## src/rtl/register_file_sb.sv

```systemverilog
// MIPS GPR file with per-byte write merge and a load scoreboard (pending bits + count).
// Define WB_BYPASS_EN to forward the writeback value to same-cycle reads.
module register_file_sb #(
    parameter int DATA_W   = 32,
    parameter int NUM_REGS = 32,
    parameter int ADDR_W   = $clog2(NUM_REGS),
    parameter int NUM_RD   = 2,
    parameter int V0_IDX   = 2
) (
    input  logic                       clk,
    input  logic                       reset,
    input  logic [NUM_RD*ADDR_W-1:0]   rd_addr,
    output logic [NUM_RD*DATA_W-1:0]   rd_data,
    output logic [NUM_RD-1:0]          rd_busy,
    input  logic                       wr_en,
    input  logic [ADDR_W-1:0]          wr_addr,
    input  logic [DATA_W-1:0]          wr_data,
    input  logic [DATA_W/8-1:0]        wr_be,
    input  logic                       pend_set,
    input  logic [ADDR_W-1:0]          pend_addr,
    output logic [ADDR_W:0]            pend_count,
    output logic [DATA_W-1:0]          register_v0
);

    localparam int NB = DATA_W / 8;
    localparam logic [ADDR_W:0] LIM = (ADDR_W + 1)'(NUM_REGS);
    localparam logic [ADDR_W:0] ONE = (ADDR_W + 1)'(1);

    logic [NUM_REGS-1:0][DATA_W-1:0] regs;
    logic [NUM_REGS-1:0]             pending;
    logic [NUM_REGS-1:0]             pend_nxt;
    logic                            wr_ok;
    logic                            set_ok;
    logic                            inc;
    logic                            dec;

    // Index 0 and indices past the last register are inert everywhere.
    function automatic logic in_range(input logic [ADDR_W-1:0] a);
        return (a != '0) && ({1'b0, a} < LIM);
    endfunction

    function automatic logic [DATA_W-1:0] merge(
        input logic [DATA_W-1:0] old_v,
        input logic [DATA_W-1:0] new_v,
        input logic [NB-1:0]     be
    );
        logic [DATA_W-1:0] r;
        r = old_v;
        for (int k = 0; k < NB; k++) begin
            if (be[k]) r[k*8 +: 8] = new_v[k*8 +: 8];
        end
        return r;
    endfunction

    assign wr_ok  = !reset && wr_en && in_range(wr_addr);
    assign set_ok = !reset && pend_set && in_range(pend_addr);

    // Set is applied after clear so a newer load on the same register wins.
    always_comb begin
        pend_nxt = pending;
        if (wr_ok)  pend_nxt[wr_addr]   = 1'b0;
        if (set_ok) pend_nxt[pend_addr] = 1'b1;
    end

    assign inc = set_ok && !pending[pend_addr];
    assign dec = wr_ok && pending[wr_addr] &&
                 !(set_ok && (pend_addr == wr_addr));

    always_ff @(posedge clk or posedge reset) begin
        if (reset) begin
            regs       <= '0;
            pending    <= '0;
            pend_count <= '0;
        end else begin
            if (wr_ok) regs[wr_addr] <= merge(regs[wr_addr], wr_data, wr_be);
            pending <= pend_nxt;
            if (inc && !dec)      pend_count <= pend_count + ONE;
            else if (dec && !inc) pend_count <= pend_count - ONE;
        end
    end

    assign register_v0 = regs[V0_IDX];

    for (genvar g = 0; g < NUM_RD; g++) begin : g_rd
        logic [ADDR_W-1:0] a;
        logic              ok;
        logic [DATA_W-1:0] q;
        logic              b;

        assign a  = rd_addr[g*ADDR_W +: ADDR_W];
        assign ok = in_range(a);
        assign q  = ok ? regs[a] : '0;
        assign b  = ok ? pending[a] : 1'b0;

`ifdef WB_BYPASS_EN
        logic hit;
        assign hit = ok && wr_ok && (wr_addr == a);
        assign rd_data[g*DATA_W +: DATA_W] = hit ? merge(q, wr_data, wr_be) : q;
        assign rd_busy[g] = hit ? (set_ok && (pend_addr == a)) : b;
`else
        assign rd_data[g*DATA_W +: DATA_W] = q;
        assign rd_busy[g] = b;
`endif
    end

endmodule

```

## config.mk

```make
export PLATFORM = ihp-sg13g2
export DESIGN_NAME = register_file_sb
export DESIGN_NICKNAME = d
export VERILOG_FILES = /design/src/rtl/register_file_sb.sv
export SDC_FILE = /design/constraint.sdc
export NUM_CORES = 2
export LEC_CHECK = 0
export ABC_AREA = 1
export BUFFER_PORTS_ARGS = -buffer_cell sg13g2_buf_2
export CORE_MARGIN = 20
export CORE_UTILIZATION = 60
export DETAILED_ROUTE_END_ITERATION = 16
export GPL_ROUTABILITY_DRIVEN = 0
export PLACE_DENSITY_LB_ADDON = 0.12
export SYNTH_ARGS = -nofsm -noshare
export SYNTH_HDL_FRONTEND = slang
export SYNTH_SLANG_ARGS = --single-unit
```

## constraint.sdc

```tcl
create_clock -name clk -period 39.5 [get_ports clk]
set_input_delay 0 -clock clk [delete_from_list [all_inputs] [get_ports clk]]
set_output_delay 0 -clock clk [all_outputs]
set_load 0.01 [all_outputs]
```

==> impl_metrics.py <==
metrics = {
    "status": {
        "status": "complete, but fails checks",
        "failed_checks": "max-fanout violations",
    },
    "floorplan": {
        "num_rows": 117,
        "coreArea_um2": 197000,
        "taps": 0,
        "dieHeight_um": 486,
        "ios": 164,
        "die_area_um2": 236000,
        "die_x_um": 486,
        "start_util_pct": 60.6,
    },
    "yosys": {
        "synth_area_leaders": "dfrbpq_1 (42%), a21oi_1 (13%), o21ai_1 (9.0%), a22oi_1 (7.1%), buf_1 (5.6%)",
        "synth.avg_cell_area_um2": 13.5,
        "synthSimpleGateAreaFrac_pct": 14.3,
        "synth-xor-area-share_pct": 0.109,
        "syn-num-nets": 8934,
        "syn_area_um2": 119000,
        "synth_mux_area_share_pct": 0.152,
        "syn_inst": 8874,
        "synth_seq_cells": 1029,
        "synth_top_cell_by_area": "dfrbpq_1",
        "synth_compound_area_share_pct": 31.0,
        "yosysSeqAreaShare_pct": 42.2,
        "ys_types": 35,
        "synthDominantCellAreaShare_pct": 42.2,
        "synth_comb_area_leader": "compound AO/OA/AOI/OAI gates",
        "yosysMostFrequentCell": "a21oi_1",
        "yosys_warnings": 1,
        "yosys_most_used_dff": "dfrbpq_1",
        "synth_common_cells": "a21oi_1 (1736), o21ai_1 (1179), dfrbpq_1 (1029)",
    },
    "worst_setup_path": {
        "cp-end-kind": "register",
        "cp_max_fo": 8,
        "cp.arrival_ns": 3.77,
        "criticalPathCategory": "input port to register",
        "start_kind": "input port",
        "required_ns": 39.78,
    },
    "timing": {
        "fin_worst_skew_ns": 0.0127,
        "relSlewSlack_pct": 58.6,
        "slew_viol_final": 0,
        "setup_viol": 0,
        "fmax_mhz": 287,
        "tns_ns": 0,
        "drv_fanout": 1,
        "min_period_ns": 3.48,
        "rsz0062_at_grt": "false",
        "min_period_over_period_pct": 8.82,
        "worst_slew_pin_slew_ns": 1.04,
        "hold_viol": 0,
    },
    "detailed_routing": {
        "vias": 73300,
        "viasPerCell": 7.93,
        "drc": 0,
        "first_pass_iters": 8,
        "routed_wirelength_mm": 385,
        "dr.first_iter.drc_count": 8224,
        "ant_nets": 0,
        "wl_per_cell_um": 41.7,
    },
    "pwr": {
        "p_switching_mw": 0.762,
        "power_density_nw_per_um2": 25.4,
        "internal_power_mw": 2.47,
        "peakVddDrop_v": 0.000806,
        "power.leakage_nw": 5070,
        "finalPower_mw": 3.24,
        "p_clk_share_pct": 31.2,
        "comb_power_share_pct": 13.6,
        "switching_share_pct": 23.6,
        "p_seq_share_pct": 55.2,
    },
    "layout": {
        "diodes": 0,
        "syn_to_final_growth_pct": 6.60,
        "final_layout_size_suffix_gt1_share_pct": 4.25,
        "fin_nets": 9303,
    },
    "min_path": {
        "hp-class": "input port to register",
    },
    "placement": {
        "dp_hpwl_mm": 295,
        "port_buffers": 163,
    },
    "clocking": {
        "clk_pin_slew_worst_paths_ns": 0.03,
        "hold_buffers": 41,
        "postCtsSetupBuffers": 0,
        "clock_sinks": 1029,
        "cts_tree": "done",
        "insertion_delay_ns": 0.42,
        "post_cts_resized": 0,
        "cts-buffers-inserted": 178,
        "h-tree-depth": 5,
        "root_buffer": "buf_16",
        "cts.path.max_buffers": 4,
    },
    "global_route": {
        "grt_max_degree": 17,
        "antenna_found_initial": 1,
        "overflow": 0,
        "grt_use_total_pct": 20.3,
        "grt_pass1_wl_mm": 547,
        "grt_pass1_vias": 66300,
    },
    "run": {
        "drv_cap": 0,
    },
}
-- state kept, by name (all words and copies together) (netlist names) --
| signal | cells |
|---|---|
| pending | 31 |
| pend_count | 6 |
| register_v0 | 32 |
| regs | 960 |
-- power by group through the flow --
stage / clock (mW) / combinational [mW] / sequential, mW
after floorplan: 0 / 0.365 / 1.81
after global placement: 0 / 0.406 / 1.79
after detailed placement: 0 / 0.420 / 1.79
after CTS: 0.995 / 0.426 / 1.78
after global routing: 1.03 / 0.480 / 1.80
final: 1.01 / 0.440 / 1.79
-- per-stage QoR --
step	util (%)	hold WS (ns)	cells	worst slack, ns	area (um^2)
3_3_place_gp	60.1	0.255	9021	35.91	119000
5_1_grt	64.6	0.0199	9243	35.93	127000
4_1_cts	64.6	0.0241	9242	36.29	127000
6_report	64.6	0.106	9243	36.02	127000
3_5_place_dp	60.1	0.255	9021	35.78	119000
2_1_floorplan	-	0.173	8874	22.03	119000
-- cell usage in the layout, fill, tap and decap left out --
cell type | synthesis | final
nand4_1 | 41 | 41
nand2b_1 | 167 | 167
or2_1 | 8 | 8
nor4_1 | 86 | 86
nor2_1 | 842 | 842
inv_2 | 12 | 12
a221oi_1 | 49 | 49
nor2b_2 | 2 | 2
nor2b_1 | 10 | 10
mux2_1 | 10 | 10
buf_16 | 4 | 179
nand3b_1 | 1 | 1
nor3_1 | 97 | 97
nor2_2 | 7 | 7
buf_1 | 928 | 1346
nand3_1 | 86 | 86
buf_8 | 37 | 1
dfrbpq_1 | 1029 | 1029
xor2_1 | 6 | 6
a21oi_2 | 1 | 1
inv_8 | 2 | 2
a21o_1 | 109 | 109
a22oi_1 | 780 | 780
nand2_1 | 785 | 785
xnor2_1 | 3 | 3
nor3_2 | 7 | 7
inv_1 | 428 | 428
nand2_2 | 13 | 13
inv_4 | 3 | 3
o21ai_1 | 1179 | 1179
a21oi_1 | 1736 | 1736
and2_1 | 3 | 3
or4_1 | 7 | 7
buf_2 | 243 | 166
dlygate4sd3_1 | 0 | 42
-- final cells by class --
class | instances | area [um^2]
Fill cell | 10200 | 69800
Clock buffer | 180 | 8140
Inverter | 445 | 2490
Timing Repair Buffer | 1554 | 12000
Sequential cell | 1029 | 50400
Multi-Input combinational cell | 6035 | 54400
-- worst max-delay path, stage by stage --
cell and delay, ns:
buf_2 0.06, buf_1 0.18, nor2_1 0.42, buf_1 0.33
buf_1 0.22, buf_1 0.22, buf_1 0.22, buf_1 0.29
buf_1 0.25, buf_1 0.26, buf_1 0.22, a22oi_1 0.13
a21oi_1 0.12, nor4_1 0.10, nand4_1 0.05, o21ai_1 0.20
buf_1 0.18, buf_1 0.17, o21ai_1 0.11
-- routing by layer --
metal   vias to the layer above  part of all wire (%)  routed length (um)  GRT usage (%)
Metal1                    32100                     -                   -              -
Metal2                    34500                    40              152000           44.9
Metal3                     6289                    45              174000           33.3
Metal4                      461                    14               52700           3.64
Metal5                        -                   1.6                6120          0.569
-- worst paths after layout --
check	from	to	slack, ns	cells past startpoint
hold / removal	wr_be[3]	regs[410]$_DFFE_PP0P_	0.11	4
min in group asynchronous	reset	regs[575]$_DFFE_PP0P_	0.45	3
max in group asynchronous	reset	pend_count[2]$_DFFE_PP0P_	36.24	14
setup / recovery	wr_addr[0]	regs[466]$_DFFE_PP0P_	36.02	19
hold reg to reg	pend_count[5]$_DFFE_PP0P_	pend_count[5]$_DFFE_PP0P_	0.30	2
setup reg to reg	regs[63]$_DFFE_PP0P_	regs[351]$_DFFE_PP0P_	37.27	9
-- logic make-up (layout without fill, tap and decap cells) --
family                    after synthesis  in the layout
AOI/OAI and AO/OA                    3854           3854
muxes                                  10             10
xor gates and xnor gates                9              9
buffers and inverters                1810           2179
DFF                                  1029           1029
and+or+nand+nor                      2162           2162
Note: power is estimated with default switching activity, not from simulation.
